The PDK used here is ASAP7 with modified .lib files: the timing, capacitance and power values were changed, while the .lef, .gds and wire RC files are unchanged. All results below are for the modified .lib, and differ from what the original PDK gives.

## src/rtl/mdu_rvs.sv

```systemverilog
// mdu_rvs: reservation station for the multiply/divide unit.
// Holds up to DEPTH ops between dispatch and MDU execute, snoops the CDB
// for operand wakeup and issues the lowest-index ready op over a req/rdy
// handshake. Once presented, an op stays selected until the MDU accepts it.
// Optional build macro: MDU_RVS_WAKEUP_BYPASS_EN -- an entry whose last
// missing operand(s) match the current CDB broadcast counts as ready in that
// same cycle and forwards cdb_wdata on iss_src1/iss_src2.
module mdu_rvs #(
    parameter int DEPTH  = 4,
    parameter int TAG_W  = 4,
    parameter int DATA_W = 32
) (
    input  logic                       clk,
    input  logic                       rst,
    input  logic                       flush,
    input  logic                       disp_req,
    output logic                       disp_rdy,
    input  logic [2:0]                 disp_opc,
    input  logic [TAG_W-1:0]           disp_tag,
    input  logic                       disp_src1_rdy,
    input  logic [TAG_W-1:0]           disp_src1_tag,
    input  logic [DATA_W-1:0]          disp_src1,
    input  logic                       disp_src2_rdy,
    input  logic [TAG_W-1:0]           disp_src2_tag,
    input  logic [DATA_W-1:0]          disp_src2,
    input  logic                       cdb_vld,
    input  logic [TAG_W-1:0]           cdb_tag,
    input  logic [DATA_W-1:0]          cdb_wdata,
    output logic                       iss_req,
    input  logic                       iss_rdy,
    output logic [2:0]                 iss_opc,
    output logic [TAG_W-1:0]           iss_tag,
    output logic [DATA_W-1:0]          iss_src1,
    output logic [DATA_W-1:0]          iss_src2,
    output logic [$clog2(DEPTH+1)-1:0] occupancy
);

    localparam int IDX_W = (DEPTH > 1) ? $clog2(DEPTH) : 1;
    localparam int OCC_W = $clog2(DEPTH+1);

    // Entry storage
    logic [DEPTH-1:0]  valid_r;
    logic [2:0]        opc_r    [DEPTH];
    logic [TAG_W-1:0]  tag_r    [DEPTH];
    logic [DEPTH-1:0]  s1_rdy_r;
    logic [TAG_W-1:0]  s1_tag_r [DEPTH];
    logic [DATA_W-1:0] s1_val_r [DEPTH];
    logic [DEPTH-1:0]  s2_rdy_r;
    logic [TAG_W-1:0]  s2_tag_r [DEPTH];
    logic [DATA_W-1:0] s2_val_r [DEPTH];
    logic [OCC_W-1:0]  occ_r;

    // Held-selection lock: keeps the presented op stable while the MDU stalls
    logic              lock_vld_r;
    logic [IDX_W-1:0]  lock_idx_r;

    logic [DEPTH-1:0]  s1_hit_s;
    logic [DEPTH-1:0]  s2_hit_s;
    logic [DEPTH-1:0]  ready_s;
    logic              any_rdy_s;
    logic [IDX_W-1:0]  pick_idx_s;
    logic [IDX_W-1:0]  sel_idx_s;
    logic              iss_req_s;
    logic              any_free_s;
    logic [IDX_W-1:0]  free_idx_s;
    logic              do_disp_s;
    logic              do_iss_s;
    logic              d1_rdy_s;
    logic              d2_rdy_s;
    logic [DATA_W-1:0] d1_val_s;
    logic [DATA_W-1:0] d2_val_s;

    // Per-entry CDB tag match and readiness
    always_comb begin
        s1_hit_s = '0;
        s2_hit_s = '0;
        ready_s  = '0;
        for (int i = 0; i < DEPTH; i++) begin
            s1_hit_s[i] = valid_r[i] && !s1_rdy_r[i] && cdb_vld && (s1_tag_r[i] == cdb_tag);
            s2_hit_s[i] = valid_r[i] && !s2_rdy_r[i] && cdb_vld && (s2_tag_r[i] == cdb_tag);
`ifdef MDU_RVS_WAKEUP_BYPASS_EN
            ready_s[i]  = valid_r[i] && (s1_rdy_r[i] || s1_hit_s[i]) && (s2_rdy_r[i] || s2_hit_s[i]);
`else
            ready_s[i]  = valid_r[i] && s1_rdy_r[i] && s2_rdy_r[i];
`endif
        end
    end

    // Lowest-index ready entry and lowest-index free entry
    always_comb begin
        any_rdy_s  = 1'b0;
        pick_idx_s = '0;
        any_free_s = 1'b0;
        free_idx_s = '0;
        for (int i = DEPTH-1; i >= 0; i--) begin
            if (ready_s[i]) begin
                any_rdy_s  = 1'b1;
                pick_idx_s = IDX_W'(i);
            end else begin
                pick_idx_s = pick_idx_s;
            end
            if (!valid_r[i]) begin
                any_free_s = 1'b1;
                free_idx_s = IDX_W'(i);
            end else begin
                free_idx_s = free_idx_s;
            end
        end
    end

    // Issue selection: a stalled op keeps priority over newly ready lower entries
    always_comb begin
        sel_idx_s = pick_idx_s;
        iss_req_s = any_rdy_s;
        if (lock_vld_r) begin
            sel_idx_s = lock_idx_r;
            iss_req_s = ready_s[lock_idx_r];
        end else begin
            sel_idx_s = pick_idx_s;
            iss_req_s = any_rdy_s;
        end
    end

    // Dispatch operand capture, including wakeup from a same-cycle broadcast
    always_comb begin
        d1_rdy_s = disp_src1_rdy || (cdb_vld && (disp_src1_tag == cdb_tag));
        d2_rdy_s = disp_src2_rdy || (cdb_vld && (disp_src2_tag == cdb_tag));
        d1_val_s = disp_src1_rdy ? disp_src1 : cdb_wdata;
        d2_val_s = disp_src2_rdy ? disp_src2 : cdb_wdata;
        do_disp_s = disp_req && any_free_s && !flush;
        do_iss_s  = iss_req_s && iss_rdy;
    end

    // Issue port drive; fields forced to zero when nothing is presented
    always_comb begin
        iss_req  = iss_req_s;
        iss_opc  = 3'b000;
        iss_tag  = '0;
        iss_src1 = '0;
        iss_src2 = '0;
        if (iss_req_s) begin
            iss_opc  = opc_r[sel_idx_s];
            iss_tag  = tag_r[sel_idx_s];
            iss_src1 = s1_val_r[sel_idx_s];
            iss_src2 = s2_val_r[sel_idx_s];
`ifdef MDU_RVS_WAKEUP_BYPASS_EN
            if (s1_hit_s[sel_idx_s]) begin
                iss_src1 = cdb_wdata;
            end else begin
                iss_src1 = s1_val_r[sel_idx_s];
            end
            if (s2_hit_s[sel_idx_s]) begin
                iss_src2 = cdb_wdata;
            end else begin
                iss_src2 = s2_val_r[sel_idx_s];
            end
`endif
        end else begin
            iss_opc  = 3'b000;
        end
        disp_rdy  = any_free_s;
        occupancy = occ_r;
    end

    // Entry state: dispatch write, CDB capture, free on transfer, flush squash
    always_ff @(posedge clk or posedge rst) begin
        if (rst) begin
            valid_r  <= '0;
            s1_rdy_r <= '0;
            s2_rdy_r <= '0;
            for (int i = 0; i < DEPTH; i++) begin
                opc_r[i]    <= 3'b000;
                tag_r[i]    <= '0;
                s1_tag_r[i] <= '0;
                s1_val_r[i] <= '0;
                s2_tag_r[i] <= '0;
                s2_val_r[i] <= '0;
            end
        end else if (flush) begin
            valid_r <= '0;
        end else begin
            for (int i = 0; i < DEPTH; i++) begin
                if (s1_hit_s[i]) begin
                    s1_rdy_r[i] <= 1'b1;
                    s1_val_r[i] <= cdb_wdata;
                end
                if (s2_hit_s[i]) begin
                    s2_rdy_r[i] <= 1'b1;
                    s2_val_r[i] <= cdb_wdata;
                end
                if (do_iss_s && (sel_idx_s == IDX_W'(i))) begin
                    valid_r[i] <= 1'b0;
                end
                if (do_disp_s && (free_idx_s == IDX_W'(i))) begin
                    valid_r[i]  <= 1'b1;
                    opc_r[i]    <= disp_opc;
                    tag_r[i]    <= disp_tag;
                    s1_rdy_r[i] <= d1_rdy_s;
                    s1_tag_r[i] <= disp_src1_tag;
                    s1_val_r[i] <= d1_val_s;
                    s2_rdy_r[i] <= d2_rdy_s;
                    s2_tag_r[i] <= disp_src2_tag;
                    s2_val_r[i] <= d2_val_s;
                end
            end
        end
    end

    // Occupancy counter and stalled-issue lock
    always_ff @(posedge clk or posedge rst) begin
        if (rst) begin
            occ_r      <= '0;
            lock_vld_r <= 1'b0;
            lock_idx_r <= '0;
        end else if (flush) begin
            occ_r      <= '0;
            lock_vld_r <= 1'b0;
            lock_idx_r <= '0;
        end else begin
            case ({do_disp_s, do_iss_s})
                2'b10:   occ_r <= occ_r + OCC_W'(1);
                2'b01:   occ_r <= occ_r - OCC_W'(1);
                default: occ_r <= occ_r;
            endcase
            lock_vld_r <= iss_req_s && !iss_rdy;
            lock_idx_r <= sel_idx_s;
        end
    end

endmodule

```

## config.mk

```make
export PLATFORM = asap7
export DESIGN_NAME = mdu_rvs
export DESIGN_NICKNAME = d
export VERILOG_FILES = /design/src/rtl/mdu_rvs.sv
export SDC_FILE = /design/constraint.sdc
export NUM_CORES = 1
export LEC_CHECK = 0
export CORE_MARGIN = 0.75
export CORE_UTILIZATION = 35
export CORNER = TC
export CTS_CLUSTER_DIAMETER = 15
export DETAILED_ROUTE_END_ITERATION = 10
export DONT_BUFFER_PORTS = 1
export GPL_TIMING_DRIVEN = 1
export PLACE_DENSITY = 0.48
export SETUP_SLACK_MARGIN = 5.0
export SYNTH_ARGS = -nofsm -noshare
export SYNTH_HDL_FRONTEND = slang
export SYNTH_SLANG_ARGS = --single-unit
export TC_NLDM_LIB_FILES = /design/modified/asap7sc7p5t_AO_RVT_TT_nldm_211120.lib /design/modified/asap7sc7p5t_INVBUF_RVT_TT_nldm_220122.lib /design/modified/asap7sc7p5t_OA_RVT_TT_nldm_211120.lib /design/modified/asap7sc7p5t_SIMPLE_RVT_TT_nldm_211120.lib /design/modified/asap7sc7p5t_SEQ_RVT_TT_nldm_220123.lib
```

## constraint.sdc

```tcl
# times in ps, capacitances in fF
create_clock -name clk -period 1150 [get_ports clk]
set_input_delay 172.5 -clock clk [delete_from_list [all_inputs] [get_ports clk]]
set_output_delay 172.5 -clock clk [all_outputs]
set_load 2 [all_outputs]
```

## asap7_excerpts/config.mk

```make
# Some lines of asap7/config.mk
# A value set with ?= is a default, which the design's own settings replace.
export DONT_USE_CELLS          = *x1p*_ASAP7* *xp*_ASAP7*
export DONT_USE_CELLS          += SDF* ICG*
export IO_PLACER_H             ?= M4
export IO_PLACER_V             ?= M5
export PLACE_DENSITY ?= 0.60
export MIN_ROUTING_LAYER       ?= M2
export MIN_CLK_ROUTING_LAYER   ?= M4
export MAX_ROUTING_LAYER       ?= M7
```

## asap7_excerpts/tech.lef

```lef
# Some lines of asap7/lef/asap7_tech_1x_201209.lef
LAYER M2
  TYPE ROUTING ;
  DIRECTION HORIZONTAL ;
  WIDTH 0.018 ;
  PITCH 0.045 0.036 ;
END M2
LAYER M3
  TYPE ROUTING ;
  DIRECTION VERTICAL ;
  PITCH 0.036 ;
  WIDTH 0.018 ;
END M3
LAYER M4
  TYPE ROUTING ;
  DIRECTION HORIZONTAL ;
  PITCH 0.048 ;
  WIDTH 0.024 ;
END M4
LAYER M5
  TYPE ROUTING ;
  DIRECTION VERTICAL ;
  PITCH 0.048 ;
  WIDTH 0.024 ;
END M5
LAYER M6
  TYPE ROUTING ;
  DIRECTION HORIZONTAL ;
  PITCH 0.064 ;
  WIDTH 0.032 ;
END M6
LAYER M7
  TYPE ROUTING ;
  DIRECTION VERTICAL ;
  PITCH 0.064 ;
  WIDTH 0.032 ;
  TYPE ROUTING ;
  DIRECTION VERTICAL ;
END M7
# Some lines of asap7/lef/asap7sc7p5t_28_R_1x_220121a.lef
SITE asap7sc7p5t
  CLASS CORE ;
  SIZE 0.054 BY 0.270 ;
END asap7sc7p5t
```

## asap7_excerpts/setRC.tcl

```tcl
# Some lines of asap7/setRC.tcl
# Resistance in kohm and capacitance in fF, per um of wire. Final timing uses extracted values instead.
set_layer_rc -layer M2 -resistance 4.62311E-02 -capacitance 1.84542E-01
set_layer_rc -layer M3 -resistance 3.63251E-02 -capacitance 1.53955E-01
set_layer_rc -layer M4 -resistance 2.03083E-02 -capacitance 1.89434E-01
set_layer_rc -layer M5 -resistance 1.93005E-02 -capacitance 1.71593E-01
set_layer_rc -layer M6 -resistance 1.18619E-02 -capacitance 1.76146E-01
set_layer_rc -layer M7 -resistance 1.25311E-02 -capacitance 1.47030E-01
set_wire_rc -signal -resistance 3.23151E-02 -capacitance 1.73323E-01
set_wire_rc -clock -resistance 5.13971E-02 -capacitance 1.44549E-01
```

## asap7_excerpts/modified/cells.lib

```liberty
/* modified .lib: these are not the original PDK's values */
/* Excerpt of the modified library that the flow read. Cells: for some kinds of gate, the type with
   the most instances after synthesis of the first run. It also covers part of the worst setup path
   after synthesis of the first run. Delay tables are given for some arcs of that path, cut to the
   rows and columns near its slews and loads. Where several tables fit an arc's edges, the slowest
   sets its delay; tables that set no delay on this path are left out. Further tables are examples,
   with their first few index points only. Units and nominal conditions, the same in each file, are
   given once. Everything else is left out. */
/* /design/modified/asap7sc7p5t_AO_RVT_TT_nldm_211120.lib (modified) */
library (asap7sc7p5t_AO_RVT_TT_nldm_211120) {
  delay_model : table_lookup;
  capacitive_load_unit (1,ff);
  leakage_power_unit : "1pW";
  time_unit : "1ps";
  voltage_unit : "1V";
  nom_voltage : 0.7;
  lu_table_template (delay_template_7x7_x1) {
    variable_1 : input_net_transition;
    variable_2 : total_output_net_capacitance;
  }
  power_lut_template (power_template_7x7_x1) {
    variable_1 : input_transition_time;
    variable_2 : total_output_net_capacitance;
  }
  cell (AO21x1_ASAP7_75t_R) {
    area : 0.08748;
    pin (Y) {
      direction : output;
      function : "(A1 * A2) + (B)";
      max_capacitance : 46.08;
      timing () {
        related_pin : "A2";
        timing_sense : positive_unate;
        timing_type : combinational;
        cell_fall (delay_template_7x7_x1) {
          index_1 ("20, 40");
          index_2 ("1.44, 2.88, 5.76");
          values ( \
            "37.4176, 44.8264, 58.557", \
            "44.6124, 52.2791, 66.0499" \
          );
        }
      }
    }
    pin (A1) {
      direction : input;
      capacitance : 0.483742;
      rise_capacitance : 0.483742;
      fall_capacitance : 0.476307;
    }
    pin (A2) {
      direction : input;
      capacitance : 0.495917;
      rise_capacitance : 0.495917;
      fall_capacitance : 0.495561;
    }
    pin (B) {
      direction : input;
      capacitance : 0.496541;
      rise_capacitance : 0.491124;
      fall_capacitance : 0.496541;
    }
  }
  cell (AO222x2_ASAP7_75t_R) {
    area : 0.17496;
    leakage_power () {
      value : 145.62;
    }
    pin (Y) {
      direction : output;
      function : "(A1 * A2) + (B1 * B2) + (C1 * C2)";
      max_capacitance : 92.16;
      internal_power () {
        related_pin : "C2";
        when : "(!A1 * !A2 * !B1 * !B2 * C1)";
        rise_power (power_template_7x7_x1) {
          index_1 ("5, 10");
          index_2 ("1.44, 2.88");
          values ( \
            "0.165277, 0.172426", \
            "0.163222, 0.17004" \
          );
        }
      }
    }
    pin (A1) {
      direction : input;
      capacitance : 0.476724;
      rise_capacitance : 0.470464;
      fall_capacitance : 0.476724;
    }
    pin (A2) {
      direction : input;
      capacitance : 0.447759;
      rise_capacitance : 0.447754;
      fall_capacitance : 0.447759;
    }
    pin (B1) {
      direction : input;
      capacitance : 0.473626;
      rise_capacitance : 0.467854;
      fall_capacitance : 0.473626;
    }
    pin (B2) {
      direction : input;
      capacitance : 0.43417;
      rise_capacitance : 0.43417;
      fall_capacitance : 0.433074;
    }
    pin (C1) {
      direction : input;
      capacitance : 0.512555;
      rise_capacitance : 0.512555;
      fall_capacitance : 0.511772;
    }
    pin (C2) {
      direction : input;
      capacitance : 0.474835;
      rise_capacitance : 0.474835;
      fall_capacitance : 0.468579;
    }
  }
}
/* /design/modified/asap7sc7p5t_INVBUF_RVT_TT_nldm_220122.lib (modified) */
library (asap7sc7p5t_INVBUF_RVT_TT_nldm_211120) {
  lu_table_template (delay_template_7x7_x1) {
    variable_1 : input_net_transition;
    variable_2 : total_output_net_capacitance;
  }
  cell (BUFx2_ASAP7_75t_R) {
    area : 0.0729;
    leakage_power () {
      value : 95.4982;
    }
    pin (Y) {
      direction : output;
      function : "A";
      max_capacitance : 92.16;
    }
    pin (A) {
      direction : input;
      capacitance : 0.432766;
      rise_capacitance : 0.432766;
      fall_capacitance : 0.432726;
    }
  }
  cell (BUFx6f_ASAP7_75t_R) {
    area : 0.1458;
    pin (Y) {
      direction : output;
      function : "A";
      max_capacitance : 184.32;
      timing () {
        related_pin : "A";
        timing_sense : positive_unate;
        timing_type : combinational;
        cell_rise (delay_template_7x7_x1) {
          index_1 ("80, 160");
          index_2 ("5.76, 11.52");
          values ( \
            "54.9076, 61.9306", \
            "69.7159, 77.0965" \
          );
        }
      }
    }
    pin (A) {
      direction : input;
      capacitance : 0.974325;
      rise_capacitance : 0.973369;
      fall_capacitance : 0.974325;
    }
  }
  cell (INVx1_ASAP7_75t_R) {
    area : 0.04374;
    leakage_power () {
      value : 33.2532;
    }
    pin (Y) {
      direction : output;
      function : "!A";
      max_capacitance : 46.08;
      timing () {
        related_pin : "A";
        timing_sense : negative_unate;
        timing_type : combinational;
        cell_rise (delay_template_7x7_x1) {
          index_1 ("5, 10, 20");
          index_2 ("0.72, 1.44");
          values ( \
            "7.73601, 11.0222", \
            "9.74328, 13.0098", \
            "12.9844, 17.1008" \
          );
        }
      }
    }
    pin (A) {
      direction : input;
      capacitance : 0.619928;
      rise_capacitance : 0.619928;
      fall_capacitance : 0.619647;
    }
  }
}
/* /design/modified/asap7sc7p5t_OA_RVT_TT_nldm_211120.lib (modified) */
library (asap7sc7p5t_OA_RVT_TT_nldm_211120) {
  lu_table_template (delay_template_7x7_x1) {
    variable_1 : input_net_transition;
    variable_2 : total_output_net_capacitance;
  }
  cell (OAI22x1_ASAP7_75t_R) {
    area : 0.1458;
    leakage_power () {
      value : 131.958;
    }
    pin (Y) {
      direction : output;
      function : "(!A1 * !A2) + (!B1 * !B2)";
      max_capacitance : 46.08;
      timing () {
        related_pin : "A1";
        timing_sense : negative_unate;
        timing_type : combinational;
        when : "(!A2 * B1 * !B2)";
        cell_fall (delay_template_7x7_x1) {
          index_1 ("10, 20, 40");
          index_2 ("1.44, 2.88");
          values ( \
            "25.1244, 33.4382", \
            "31.5672, 39.7999", \
            "41.2563, 51.6943" \
          );
        }
      }
    }
    pin (A1) {
      direction : input;
      capacitance : 0.866919;
      rise_capacitance : 0.853918;
      fall_capacitance : 0.866919;
    }
    pin (A2) {
      direction : input;
      capacitance : 0.978642;
      rise_capacitance : 0.978642;
      fall_capacitance : 0.977095;
    }
    pin (B1) {
      direction : input;
      capacitance : 0.792786;
      rise_capacitance : 0.791426;
      fall_capacitance : 0.792786;
    }
    pin (B2) {
      direction : input;
      capacitance : 0.90865;
      rise_capacitance : 0.90865;
      fall_capacitance : 0.896103;
    }
  }
}
/* /design/modified/asap7sc7p5t_SIMPLE_RVT_TT_nldm_211120.lib (modified) */
library (asap7sc7p5t_SIMPLE_RVT_TT_nldm_211120) {
  lu_table_template (delay_template_7x7_x1) {
    variable_1 : input_net_transition;
    variable_2 : total_output_net_capacitance;
  }
  power_lut_template (power_template_7x7_x1) {
    variable_1 : input_transition_time;
    variable_2 : total_output_net_capacitance;
  }
  cell (AND2x2_ASAP7_75t_R) {
    area : 0.08748;
    leakage_power () {
      value : 142.297;
    }
    pin (Y) {
      direction : output;
      function : "(A * B)";
      max_capacitance : 92.16;
      timing () {
        related_pin : "A";
        timing_sense : positive_unate;
        timing_type : combinational;
        cell_fall (delay_template_7x7_x1) {
          index_1 ("20, 40, 80");
          index_2 ("1.44, 2.88");
          values ( \
            "50.0766, 56.2071", \
            "63.1586, 69.4655", \
            "82.7589, 89.5312" \
          );
        }
      }
      internal_power () {
        related_pin : "B";
        rise_power (power_template_7x7_x1) {
          index_1 ("5, 10, 20");
          index_2 ("1.44, 2.88");
          values ( \
            "0.0928014, 0.0970027", \
            "0.091009, 0.0951642", \
            "0.0877802, 0.0901917" \
          );
        }
      }
    }
    pin (A) {
      direction : input;
      capacitance : 0.449493;
      rise_capacitance : 0.449493;
      fall_capacitance : 0.437196;
    }
    pin (B) {
      direction : input;
      capacitance : 0.489479;
      rise_capacitance : 0.489203;
      fall_capacitance : 0.489479;
    }
  }
  cell (FAx1_ASAP7_75t_R) {
    area : 0.20412;
    leakage_power () {
      value : 190.97;
    }
    pin (CON) {
      direction : output;
      function : "(!A * !B) + (!A * !CI) + (!B * !CI)";
      max_capacitance : 46.08;
      timing () {
        related_pin : "A";
        timing_sense : negative_unate;
        timing_type : combinational;
        cell_rise (delay_template_7x7_x1) {
          index_1 ("5, 10");
          index_2 ("0.72, 1.44");
          values ( \
            "21.9551, 28.3955", \
            "23.7839, 30.2858" \
          );
        }
      }
    }
    pin (SN) {
      direction : output;
      function : "(A * B * !CI) + (A * !B * CI) + (!A * B * CI) + (!A * !B * !CI)";
      max_capacitance : 46.08;
    }
    pin (A) {
      direction : input;
      capacitance : 1.4433;
      rise_capacitance : 1.4404;
      fall_capacitance : 1.4433;
    }
    pin (B) {
      direction : input;
      capacitance : 1.5774;
      rise_capacitance : 1.57673;
      fall_capacitance : 1.5774;
    }
    pin (CI) {
      direction : input;
      capacitance : 1.18062;
      rise_capacitance : 1.17892;
      fall_capacitance : 1.18062;
    }
  }
  cell (NAND2x1_ASAP7_75t_R) {
    area : 0.08748;
    leakage_power () {
      value : 89.4108;
    }
    pin (Y) {
      direction : output;
      function : "(!A) + (!B)";
      max_capacitance : 46.08;
      timing () {
        related_pin : "B";
        timing_sense : negative_unate;
        timing_type : combinational;
        cell_rise (delay_template_7x7_x1) {
          index_1 ("10, 20, 40");
          index_2 ("5.76, 11.52, 23.04");
          values ( \
            "46.1942, 80.6215, 149.195", \
            "51.5671, 86.2011, 154.728", \
            "63.1425, 97.5487, 166.511" \
          );
        }
      }
    }
    pin (A) {
      direction : input;
      capacitance : 0.930772;
      rise_capacitance : 0.930772;
      fall_capacitance : 0.896733;
    }
    pin (B) {
      direction : input;
      capacitance : 0.930911;
      rise_capacitance : 0.929512;
      fall_capacitance : 0.930911;
    }
  }
  cell (NOR2x1_ASAP7_75t_R) {
    area : 0.08748;
    leakage_power () {
      value : 48.4171;
    }
    pin (Y) {
      direction : output;
      function : "(!A * !B)";
      max_capacitance : 46.08;
      timing () {
        related_pin : "A";
        timing_sense : negative_unate;
        timing_type : combinational;
        cell_rise (delay_template_7x7_x1) {
          index_1 ("5, 10, 20");
          index_2 ("0.72, 1.44, 2.88");
          values ( \
            "10.1608, 13.2324, 19.2834", \
            "11.8069, 14.9027, 20.9853", \
            "14.4205, 17.8654, 23.9805" \
          );
        }
      }
    }
    pin (A) {
      direction : input;
      capacitance : 0.931265;
      rise_capacitance : 0.896281;
      fall_capacitance : 0.931265;
    }
    pin (B) {
      direction : input;
      capacitance : 0.945977;
      rise_capacitance : 0.945977;
      fall_capacitance : 0.94368;
    }
  }
  cell (OR3x1_ASAP7_75t_R) {
    area : 0.08748;
    leakage_power () {
      value : 102.738;
    }
    pin (Y) {
      direction : output;
      function : "(A) + (B) + (C)";
      max_capacitance : 46.08;
      timing () {
        related_pin : "A";
        timing_sense : positive_unate;
        timing_type : combinational;
        cell_rise (delay_template_7x7_x1) {
          index_1 ("5, 10, 20");
          index_2 ("0.72, 1.44");
          values ( \
            "19.824, 24.3838", \
            "22.3208, 26.872", \
            "26.6045, 31.1668" \
          );
        }
      }
    }
    pin (A) {
      direction : input;
      capacitance : 0.502783;
      rise_capacitance : 0.502783;
      fall_capacitance : 0.501;
    }
    pin (B) {
      direction : input;
      capacitance : 0.470103;
      rise_capacitance : 0.460482;
      fall_capacitance : 0.470103;
    }
    pin (C) {
      direction : input;
      capacitance : 0.470346;
      rise_capacitance : 0.459827;
      fall_capacitance : 0.470346;
    }
  }
  cell (TIEHIx1_ASAP7_75t_R) {
    area : 0.04374;
    leakage_power () {
      value : 0.973285;
    }
    pin (H) {
      direction : output;
      function : "1";
    }
  }
  cell (XNOR2x2_ASAP7_75t_R) {
    area : 0.16038;
    leakage_power () {
      value : 146.653;
    }
    pin (Y) {
      direction : output;
      function : "(A * B) + (!A * !B)";
      max_capacitance : 92.16;
      timing () {
        related_pin : "A";
        timing_sense : positive_unate;
        timing_type : combinational;
        when : "B";
        cell_rise (delay_template_7x7_x1) {
          index_1 ("5, 10");
          index_2 ("1.44, 2.88, 5.76");
          values ( \
            "30.1645, 35.2553, 43.9976", \
            "31.755, 36.845, 45.5891" \
          );
        }
      }
    }
    pin (A) {
      direction : input;
      capacitance : 0.962928;
      rise_capacitance : 0.958709;
      fall_capacitance : 0.962928;
    }
    pin (B) {
      direction : input;
      capacitance : 0.930945;
      rise_capacitance : 0.930945;
      fall_capacitance : 0.827412;
    }
  }
}
/* /design/modified/asap7sc7p5t_SEQ_RVT_TT_nldm_220123.lib (modified) */
library (asap7sc7p5t_SEQ_RVT_TT_nldm_220123) {
  lu_table_template (delay_template_7x7) {
    variable_1 : input_net_transition;
    variable_2 : total_output_net_capacitance;
  }
  power_lut_template (passive_power_template_7x1) {
    variable_1 : input_transition_time;
  }
  cell (DFFASRHQNx1_ASAP7_75t_R) {
    area : 0.37908;
    leakage_power () {
      value : 302.983;
    }
    pin (QN) {
      direction : output;
      function : "IQN";
      max_capacitance : 46.08;
      timing () {
        related_pin : "CLK";
        timing_sense : non_unate;
        timing_type : rising_edge;
        cell_fall (delay_template_7x7) {
          index_1 ("5, 10, 20");
          index_2 ("0.72, 1.44");
          values ( \
            "73.2428, 81.3862", \
            "75.6389, 83.8011", \
            "80.3393, 88.5037" \
          );
        }
      }
    }
    pin (CLK) {
      direction : input;
      capacitance : 0.361061;
      rise_capacitance : 0.361061;
      fall_capacitance : 0.359655;
      internal_power () {
        when : "(!D * !RESETN * !SETN * !QN)";
        rise_power (passive_power_template_7x1) {
          index_1 ("5, 10, 20");
          values ( \
            "0.154868, 0.153183, 0.150352" \
          );
        }
      }
    }
    pin (D) {
      direction : input;
      capacitance : 0.43811;
      rise_capacitance : 0.43811;
      fall_capacitance : 0.435829;
    }
    pin (RESETN) {
      direction : input;
      capacitance : 0.577036;
      rise_capacitance : 0.577036;
      fall_capacitance : 0.575113;
    }
    pin (SETN) {
      direction : input;
      capacitance : 0.841971;
      rise_capacitance : 0.840247;
      fall_capacitance : 0.841971;
    }
    ff (IQN,IQNN) {
      clear : "!SETN";
      clocked_on : "CLK";
      next_state : "!D";
      preset : "!RESETN";
    }
  }
}
```

(results with the modified .lib)
* Yosys cells after proc, flatten, opt, wreduce, memory -nomap -nowiden
Cells that the tools add are included.
** Operators by class
- Add/sub/neg operators :: 2
- Magnitude comparators :: 2
- Eq/ne operators :: 18
- Multiplexer cells :: 83
- Bitwise logic cells :: 2
- Reduce and logical (&&, ||, !) cells :: 85
** Operators by type and width (count)
- 2-to-1 mux 32 bit :: 24
- binary-select mux 32 bit (select 2 bit) :: 2
- logical AND 1 bit :: 46
- equality test 4 bit :: 10
- 2-to-1 mux 1 bit :: 35
- AND reduction 2 bit :: 12
- 2-to-1 mux 2 bit :: 10
- 2-to-1 mux 4 bit :: 4
- nonzero test 2 bit :: 8
- nonzero test 3 bit :: 5
- 2-to-1 mux 3 bit :: 4
- equality test 2 bit, second input constant :: 5
- zero test 1 bit :: 10
- binary-select mux 4 bit (select 2 bit) :: 1
- binary-select mux 3 bit (select 2 bit) :: 1
- equality test 2 x 1 -> 1 bit, second input constant :: 3
- one-hot mux 3 bit (2 select lines) :: 1
- zero test 2 bit :: 2
- adder 3 x 1 -> 3 bit, second input constant :: 1
- greater-or-equal comparator 3 bit, second input constant :: 1
- less-than comparator 2 x 3 -> 1 bit, second input constant :: 1
- inverter 2 -> 3 bit :: 1
- subtractor 3 x 1 -> 3 bit, second input constant :: 1
- binary-select mux 1 bit (select 2 bit) :: 1
- other kinds (2) :: 3
** Storage, ports and cells
- Flip-flop bits (word level) :: 334
- Input port bits :: 123
- Output and inout bits :: 76

* Depth between registers and ports, before layout
Gate-level depths: netlist of the first run.
- Word-level depth :: 12
- Mapped depth :: 11
- Depth with buffers taken out :: 9

* Worst setup path after synthesis of the first run
Ideal clock, no wire load.
- Path kind :: reg2out
- From :: reg valid_r[1]
- To :: out iss_opc[0]
- Data arrival time :: 479.6 ps
- Required time :: 977.5 ps
- Slack :: 497.9 ps
- Cell stages (with the launch flop) :: 8
- Cell sequence :: DFFASRHQNx1 -> BUFx6f -> OA33x2 -> AND2x2 -> AO21x1 -> NAND2x1 -> BUFx6f -> OAI22x1
** Between the ends
- Longest elaborated chain between the ends :: 10
- Elaborated cells on any way between the ends :: 15
- Classes of those cells :: mux (12); bitwise (1); reduce/logical (2)
** Ends and longest elaborated chain
- start: declaration :: line 42 : logic [DEPTH-1:0] valid_r;
- start signal: assignment :: line 168 : valid_r <= '0;
- start signal: assignment :: line 180 : valid_r <= '0;
- start signal: indexed assignment :: line 192 : valid_r[i] <= 1'b0;
- logical AND 1 bit (*) (2 in a row) :: line 84 : ready_s[i] = valid_r[i] && s1_rdy_r[i] && s2_rdy_r[i];
- 2-to-1 mux 2 bit (2 in a row) :: line 96 : if (ready_s[i]) begin
- 2-to-1 mux 2 bit :: line 115 : if (lock_vld_r) begin
- inverter 2 -> 3 bit (implied by the code) :: line 142 : iss_opc = opc_r[sel_idx_s];
- binary-select mux 3 bit (select 2 bit) :: line 142
- 2-to-1 mux 3 bit (implied by the code) (2 in a row) :: line 142
- 2-to-1 mux 3 bit (*) :: line 141 : if (iss_req_s) begin
- end: declaration :: line 31 : output logic [2:0] iss_opc,
Mark *: on every way between the ends. The rest lies on a longest branch, timed or not. The select of a mux whose other input is x is not followed.

* Worst setup path in the final report of the first run
- From :: reg valid_r[1]
- To :: out iss_src2[30]
** Between the ends
- Longest elaborated chain between the ends :: 10
- Elaborated cells on any way between the ends :: 15
- Classes of those cells :: mux (12); bitwise (1); reduce/logical (2)
** Ends and longest elaborated chain
- logical AND 1 bit (*) (2 in a row) :: line 84
- 2-to-1 mux 2 bit (2 in a row) :: line 96
- 2-to-1 mux 2 bit :: line 115
- inverter 2 -> 3 bit (implied by the code) :: line 145 : iss_src2 = s2_val_r[sel_idx_s];
- binary-select mux 32 bit (select 2 bit) :: line 145
- 2-to-1 mux 32 bit (implied by the code) (2 in a row) :: line 145
- 2-to-1 mux 32 bit (*) :: line 141
- end: declaration :: line 34 : output logic [DATA_W-1:0] iss_src2,
Marked as above.

* The excerpt's cells in the synthesized netlist of the first run
** Instances and area
- DFFASRHQNx1 :: count 334, area of all instances 126.613 um^2
- INVx1 :: count 282, area of all instances 12.335 um^2
- AO222x2 :: count 256, area of all instances 44.790 um^2
- AND2x2 :: count 163, area of all instances 14.259 um^2
- AO21x1 :: count 148, area of all instances 12.947 um^2
- BUFx2 :: count 122, area of all instances 8.894 um^2
- OAI22x1 :: count 71, area of all instances 10.352 um^2
- NAND2x1 :: count 67, area of all instances 5.861 um^2
- XNOR2x2 :: count 41, area of all instances 6.576 um^2
- OR3x1 :: count 20, area of all instances 1.750 um^2
- NOR2x1 :: count 13, area of all instances 1.137 um^2
- BUFx6f :: count 11, area of all instances 1.604 um^2
- FAx1 :: count 1, area of all instances 0.204 um^2
- TIEHIx1 :: count 1, area of all instances 0.044 um^2
- types not in the excerpt (19) :: count 140, area of all instances 14.974 um^2
- total :: count 1670, area of all instances 262.338 um^2

* Slew, load and delay along the worst setup path after synthesis of the first run
Ideal clock, no wire load.
** Launch
- Path kind :: reg2out
- Clock arrival at the launching flip-flop :: 0.0 ps
** Arc by arc
- DFFASRHQNx1 :: pins CLK to QN, transitions rise to fall, slew at the input 0.0 ps, fanout 1, load 0.97 fF, cell delay 73.7 ps, output arrival 73.7 ps
- BUFx6f :: pins A to Y, transitions fall to fall, slew at the input 32.9 ps, fanout 9, load 5.32 fF, cell delay 43.6 ps, output arrival 117.3 ps
- OA33x2 :: pins A3 to Y, transitions fall to fall, slew at the input 18.5 ps, fanout 3, load 1.84 fF, cell delay 86.1 ps, output arrival 203.4 ps
- AND2x2 :: pins A to Y, transitions fall to fall, slew at the input 36.5 ps, fanout 2, load 1.33 fF, cell delay 60.4 ps, output arrival 263.9 ps
- AO21x1 :: pins A2 to Y, transitions fall to fall, slew at the input 20.5 ps, fanout 4, load 2.36 fF, cell delay 42.3 ps, output arrival 306.2 ps
- NAND2x1 :: pins B to Y, transitions fall to rise, slew at the input 29.3 ps, fanout 8, load 7.61 fF, cell delay 68.0 ps, output arrival 374.2 ps
- BUFx6f :: pins A to Y, transitions rise to rise, slew at the input 112.7 ps, fanout 10, load 8.54 fF, cell delay 64.4 ps, output arrival 438.6 ps
- OAI22x1 :: pins A1 to Y, transitions rise to fall, slew at the input 31.7 ps, fanout 1, load 2.00 fF, cell delay 40.9 ps, output arrival 479.6 ps
** At the end point
- Data arrival time :: 479.6 ps
- Required time :: 977.5 ps
- Slack :: 497.9 ps

(results with the modified .lib)
==> summary.txt, run 1 <==
STA
  – Final Critical Period: approximately 1000 ps
  – Post-route clock period utilization: 0.849
  – RSZ-0062 raised after global routing: no
  – Fmax: 1020 MHz
  – Worst slew pin tran: ~270 ps
  – Final setup fails: 0
  – Rel. slew slack: 0.159
  – Post-Route Setup TNS: 0 ps
  – Clock Skews: around 13 ps
  – Fin. Hold Viols: 0
  – Max-slew violations: 0

Final layout
  – Commonest cells after routing, fill and taps aside: DFFASRHQNx1, TIEHIx1, INVx1, AO222x2, AND2x2
  – FILL cells: around 3,600
  – Share of cells above drive strength 1: 0.315
  – Area Growth Syn to Fin: 8.85%
  – Register area: 127 um^2
  – ANT cells: 0
  – Post-route cell area: ~290 um^2
  – Multi-input logic area: 111 um^2
  – Nets: 2,044

Logic synthesis
  – Post-Synthesis Cells: 1,670
  – Synth top area share: 0.483
  – Ys flop type: DFFASRHQNx1
  – Syn avg cell area: 0.157 um^2
  – Netlist cell types: 33
  – Flops & latches, synth: 334
  – Asr flop ratio synth: 1.00
  – Area leader, netlist: DFFASRHQNx1
  – Ranking of synthesized cells by area: DFFASRHQNx1, AO222x2, AND2x2
  – Synthesis warning total: 1
  – Post-synthesis sequential area ratio: 0.483
  – Synthesized area: between 200 and 300 um^2

Die
  – Core area: 745 um^2
  – Site Rows: between 100 and 150
  – Die H: just under 30 um
  – Initial Util: 0.352
  – Die Area: roughly 830 um^2
  – I/O pin count: about 200
  – Die Width: 28.9 um

CTS
  – Reg clk slew, reported paths: 24 ps
  – CTS resizes: 0
  – Hold Buf Count CTS: 1
  – Total CTS buffers: 23
  – Clk buf depth: 3
  – CTS tree: done
  – CTS root buffer: BUFx8
  – H-tree depth: 1
  – Sink Count: 334
  – Clock Latency Late Sink: ~150 ps
  – Post-CTS setup buffer count: 0

Worst setup path
  – R2r endpoint: s1_val_r[13]$_DFFE_PP0P_
  – Critical path fanouts, max: 25
  – Worst Setup End Kind: primary output
  – CP endpoint: iss_src2[30]
  – R2R depth: 7
  – Critical Path AT: 804 ps
  – Reg-to-reg setup timing slack: 399 ps
  – FF-to-FF Start: valid_r[0]$_DFFE_PP0P_
  – Data required time of the critical path: 978 ps
  – Crit path kind: flop to primary output
  – Crit. Startpoint: valid_r[1]$_DFFE_PP0P_
  – Startpoint types: flop

Detailed routing
  – Final Routed Wirelength: 7780 um
  – Vias/cell: 8.50
  – Detailed-route wire length per cell: between 3 and 4 um
  – # DRC: 0
  – Post-route ant nets: 0
  – Initial DRC count: 641
  – Vias: between 15,000 and 20,000
  – 1st-pass router iterations: 4

Global route
  – Global-route wire length before repair: 11,100 um
  – Number of global-route vias before repair: 16,300
  – Largest net degree at the start of global routing: 81
  – GRT overflow: 0
  – Total track usage: 0.109

Power and ir drop
  – Tot Pwr: 0.825 mW
  – Pwr/cell area: between 2000 and 3000 nW/um^2
  – P_leak: between 150 and 200 nW
  – Peak supply drop: around 1.6 mV

Placement
  – Placer Congestion: 0.547
  – Detailed Place HPWL: 4780 um
  – Placement Cell Area: 276 um^2
  – Port bufs: 0

Hold path
  – Hold WC Path Type: input port to flop

Job
  – Max_cap viols: 0

Outcome
  – Run status: completed
==> cell type report <==
cell class                 count  area share
clock buffer                  32      0.0301
clock inverter                 7     0.00168
inverter                     282      0.0433
multi-input combinational    903       0.390
sequential                   334       0.443
tap                          253      0.0258
tie                          334      0.0512
timing repair buffer          42      0.0146
==> cells by family after synthesis <==
group                    count (synthesis)  share of synthesized area
AO/OA/AOI/OAI                          567                      0.298
other                                    1                   0.000167
AND/OR/NAND/NOR                        293                     0.0994
flip-flops                             334                      0.483
buffers and inverters                  432                     0.0928
XOR/XNOR                                42                     0.0257
adder cells (fa/ha/maj)                  1                   0.000778
==> worst min-delay path by stage <==
stage | cells after the start | startpoint | slack, ps | to
finish | 1 | disp_src2[6] | 33 | s2_val_r[70]$_DFFE_PP0P_
global placement | 2 | s1_val_r[107]$_DFFE_PP0P_ | 107 | s1_val_r[107]$_DFFE_PP0P_
floorplan | 2 | s1_val_r[100]$_DFFE_PP0P_ | 105 | s1_val_r[100]$_DFFE_PP0P_
detailed placement | 2 | s2_val_r[112]$_DFFE_PP0P_ | 106 | s2_val_r[112]$_DFFE_PP0P_
global route | 1 | disp_src1[21] | 21 | s1_val_r[53]$_DFFE_PP0P_
CTS | 1 | rst | 4 | s1_tag_r[14]$_DFFE_PP0P_
==> registers in the layout, indices dropped and copies added, names as in the netlist <==
| name | count |
|---|---|
| s1_val_r | 128 |
| s2_val_r | 128 |
| s1_tag_r | 16 |
| s2_tag_r | 16 |
| tag_r | 16 |
| opc_r | 12 |
| s1_rdy_r | 4 |
| s2_rdy_r | 4 |
| valid_r | 4 |
| occupancy | 3 |
| lock_idx_r | 2 |
| lock_vld_r | 1 |
==> Yosys cell counts (all sizes together), types with 9 or more instances <==
library cell and number:
OAI22 71, AO222 256, AO21 148, AND3 11, XNOR2 42, BUF 150
AND2 163, AOI21 12, OR4 10, INV 282, NOR2 13, OAI21 9
OR3 20, OA21 60, NAND2 67, DFFASRHQN 334
==> worst max-delay path, stage by stage (launching register included) <==
cell and delay (ps):
DFFASRHQNx1 125, OA33x2 128, AND2x2 65, AOI21x1 29, NAND2x1 74, BUFx3 111, OAI22x1 111
==> metrics by stage <==
step / hold slack (ps) / instances / util / worst slack, ps
final: 32.9 / 2187 / 0.383 / 173
after global routing: 20.7 / 2187 / 0.383 / 137
after CTS: 3.77 / 2186 / 0.383 / 164
after detailed placement: 106 / 2146 / 0.371 / 335
after global placement: 107 / 2146 / 0.371 / 346
after floorplan: 105 / 2003 / - / 188
==> per-layer routing <==
layer  global-route usage  wire length [um]  up-vias
M4                 0.0380               867      177
M7                      0                 0        -
M3                  0.219              3680     1307
M6                      0                 0        0
M2                  0.258              2960    10900
M5                 0.0216               267        2
M1                      -                 -     6249
==> where the power goes <==
group	leakage, nW	switching, mW	internal [mW]
Clock	9.65	0.111	0.145
Sequential	58.5	0.0493	0.227
Combinational	88.1	0.136	0.157
Power figures use the tool's default switching activity.
==> inputs of run 2 (changes only) <==
clock period = 1015 ps   (was 1150 ps; I/O delays follow)
(results with the modified .lib)
==> summary.txt, run 2 (synthesized netlist as in run 1, its figures left out) <==
CTS
  – CTS root buffer: BUFx8
  – Clk buf depth: 3 (unchanged)
  – Clock Latency Late Sink: 153 ps (+2 ps)
  – Sink Count: 334 (unchanged)
  – CTS tree: done
  – Total CTS buffers: 22 (-4.3%)
  – Reg clk slew, reported paths: 27 ps (+3 ps)
  – H-tree depth: 1 (unchanged)

Detailed routing
  – 1st-pass router iterations: 5 (+1)
  – Final Routed Wirelength: 7890 um (+1.5%)
  – Post-route ant nets: 0 (unchanged)
  – Vias/cell: 8.62 (+1.4%)
  – Routed M4 length: 876 um (+1.0%)
  – # DRC: 0 (unchanged)
  – M2 wire length: 3010 um (+1.6%)
  – Vias: 19,100 (+2.9%)
  – DR WL M3: 3710 um (+0.92%)
  – Detailed-route wire length per cell: 3.55 um (about the same)
  – Initial DRC count: 632 (-1.4%)

Die
  – Die Area: 834 um^2 (unchanged)
  – Die Width: 28.9 um (unchanged)
  – I/O pin count: 199 (unchanged)
  – Die H: 28.9 um (unchanged)
  – Initial Util: 0.352 (unchanged)
  – Core area: 745 um^2 (unchanged)
  – Site Rows: 101 (unchanged)

Worst setup path
  – Crit path largest cell delay: 128 ps (about the same)
  – Startpoint types: flop
  – Data required time of the critical path: 863 ps (-115 ps)
  – Critical path fanouts, max: 27 (+8.0%)
  – Critical path's slowest cell: OA33x2
  – Worst Setup End Kind: primary output
  – Crit path kind: flop to primary output
  – Cell Chain, Critical Path: OA33x2 > AND2x2 > AO21x1 > NAND2x2 > BUFx4f > OAI22x1
  – Critical Path AT: 785 ps (-19 ps)

Placement
  – Detailed Place HPWL: 4790 um (+0.12%)
  – Placement Cell Area: 277 um^2 (+0.14%)
  – Port bufs: 0 (unchanged)
  – Placer Congestion: 0.578 (+5.6%)

Power and ir drop
  – Pwr/cell area: 3240 nW/um^2 (+12%)
  – Peak supply drop: 1.81 mV (+13%)
  – P_leak: 158 nW (+1.1%)
  – Tot Pwr: 0.931 mW (+13%)

Final layout
  – Nets: 2,076 (+1.6%)
  – Area Growth Syn to Fin: 9.70%
  – Commonest cells after routing, fill and taps aside: DFFASRHQNx1, TIEHIx1, INVx1, AO222x2, AND2x2
  – Share of cells above drive strength 1: 0.327 (+0.0123)
  – Largest regs: s1_val_r: 128 flops, s2_val_r: 128 flops
  – Post-route cell area: 288 um^2 (+0.78%)
  – ANT cells: 0 (unchanged)

Hold path
  – Hold WC Path Type: input port to flop

STA
  – Rel. slew slack: 0.242 (+0.0827)
  – Clock Skews: 13.9 ps (+1.36 ps)
  – Final setup fails: 0 (unchanged)
  – Worst slew pin tran: 243 ps (-26.5 ps)
  – Post-Route Setup TNS: 0 ps (unchanged)
  – Fmax: 1070 MHz
  – RSZ-0062 raised after global routing: no
  – Max-slew violations: 0 (unchanged)
  – Fin. Hold Viols: 0 (unchanged)
  – Post-route clock period utilization: 0.924
  – Final Critical Period: 938 ps

Outcome
  – Run status: completed

Global route
  – Total track usage: 0.110 (+0.000561)
  – Largest net degree at the start of global routing: 83 (+2.5%)
  – Number of global-route vias before repair: 16,700 (+2.5%)
  – Global-route wire length before repair: 11,100 um (+0.35%)
  – GRT overflow: 0 (unchanged)

Job
  – Max_cap viols: 0 (unchanged)
## run 2: changes by cell type in the layout (fill, tap and decap cells not counted), moves of 2 or more
cell / delta
BUFx10: -5
INVx3: -4
BUFx2: +32
BUFx6f: +2
INVx4: +4
INVx2: +2
## run 2: final timing paths
path                            cells past startpoint                startpoint                  endpoint  slack, ps
worst max register to register                      7    valid_r[0]$_DFFE_PP0P_  s1_val_r[13]$_DFFE_PP0P_        340
min in group asynchronous                           2                       rst  s1_tag_r[13]$_DFFE_PP0P_         30
worst max-delay path                                6    valid_r[1]$_DFFE_PP0P_              iss_src2[11]         77
worst min-delay path                                1              disp_src1[5]  s1_val_r[69]$_DFFE_PP0P_          7
worst min register to register                      2  s2_val_r[38]$_DFFE_PP0P_  s2_val_r[38]$_DFFE_PP0P_        107
max in group asynchronous                           4                       rst   lock_idx_r[1]$_DFF_PP0_        682
## run 2: timing repair
| action | CTS | global route |
|---|---|---|
| endpoints found under the setup margin | 0 | 27 |
| setup buffers | 0 | 0 |
| hold endpoints to repair | 10 | 44 |
| hold buffers | 2 | 30 |
| resized for setup | 0 | 3 |
## run 2: area by class of cell
| type | instances | area (um^2) |
|---|---|---|
| Clock buffer | 30 | 7.89 |
| Clock inverter | 10 | 0.758 |
| Fill cell | 3573 | 457 |
| Inverter | 282 | 12.4 |
| Multi-Input combinational cell | 903 | 111 |
| Sequential cell | 334 | 127 |
| Tap cell | 253 | 7.38 |
| Tie cell | 334 | 14.6 |
| Timing Repair Buffer | 75 | 6.77 |
## run 2: critical path: cells and delay by family (launching register included)
family	cells	cell delay, ps
simple gates	2	136
compound gates	3	255
flops	1	124
buf+inv	1	97
## run 2: layer usage
layer | GRT usage | vias up
M1 | - | 6315
M6 | 0 | 0
M3 | 0.219 | 1493
M7 | 0 | -
M2 | 0.263 | 11100
M4 | 0.0341 | 202
M5 | 0.0239 | 2
## run 2: per-stage QoR
step / cells / setup slack [ps] / utilization / hold slack (ps)
after detailed placement: 2149 / 177 / 0.371 / 107
after global routing: 2221 / 49.0 / 0.386 / 0.00723
after global placement: 2149 / 184 / 0.371 / 107
final: 2221 / 77.5 / 0.386 / 7.46
after floorplan: 2003 / 73.0 / - / 105
after CTS: 2191 / 5.71 / 0.383 / 3.53
## run 2: power breakdown
part           switching, mW  internal (mW)
Clock                  0.128          0.151
Combinational          0.162          0.181
Sequential            0.0539          0.257
Total                  0.343          0.588
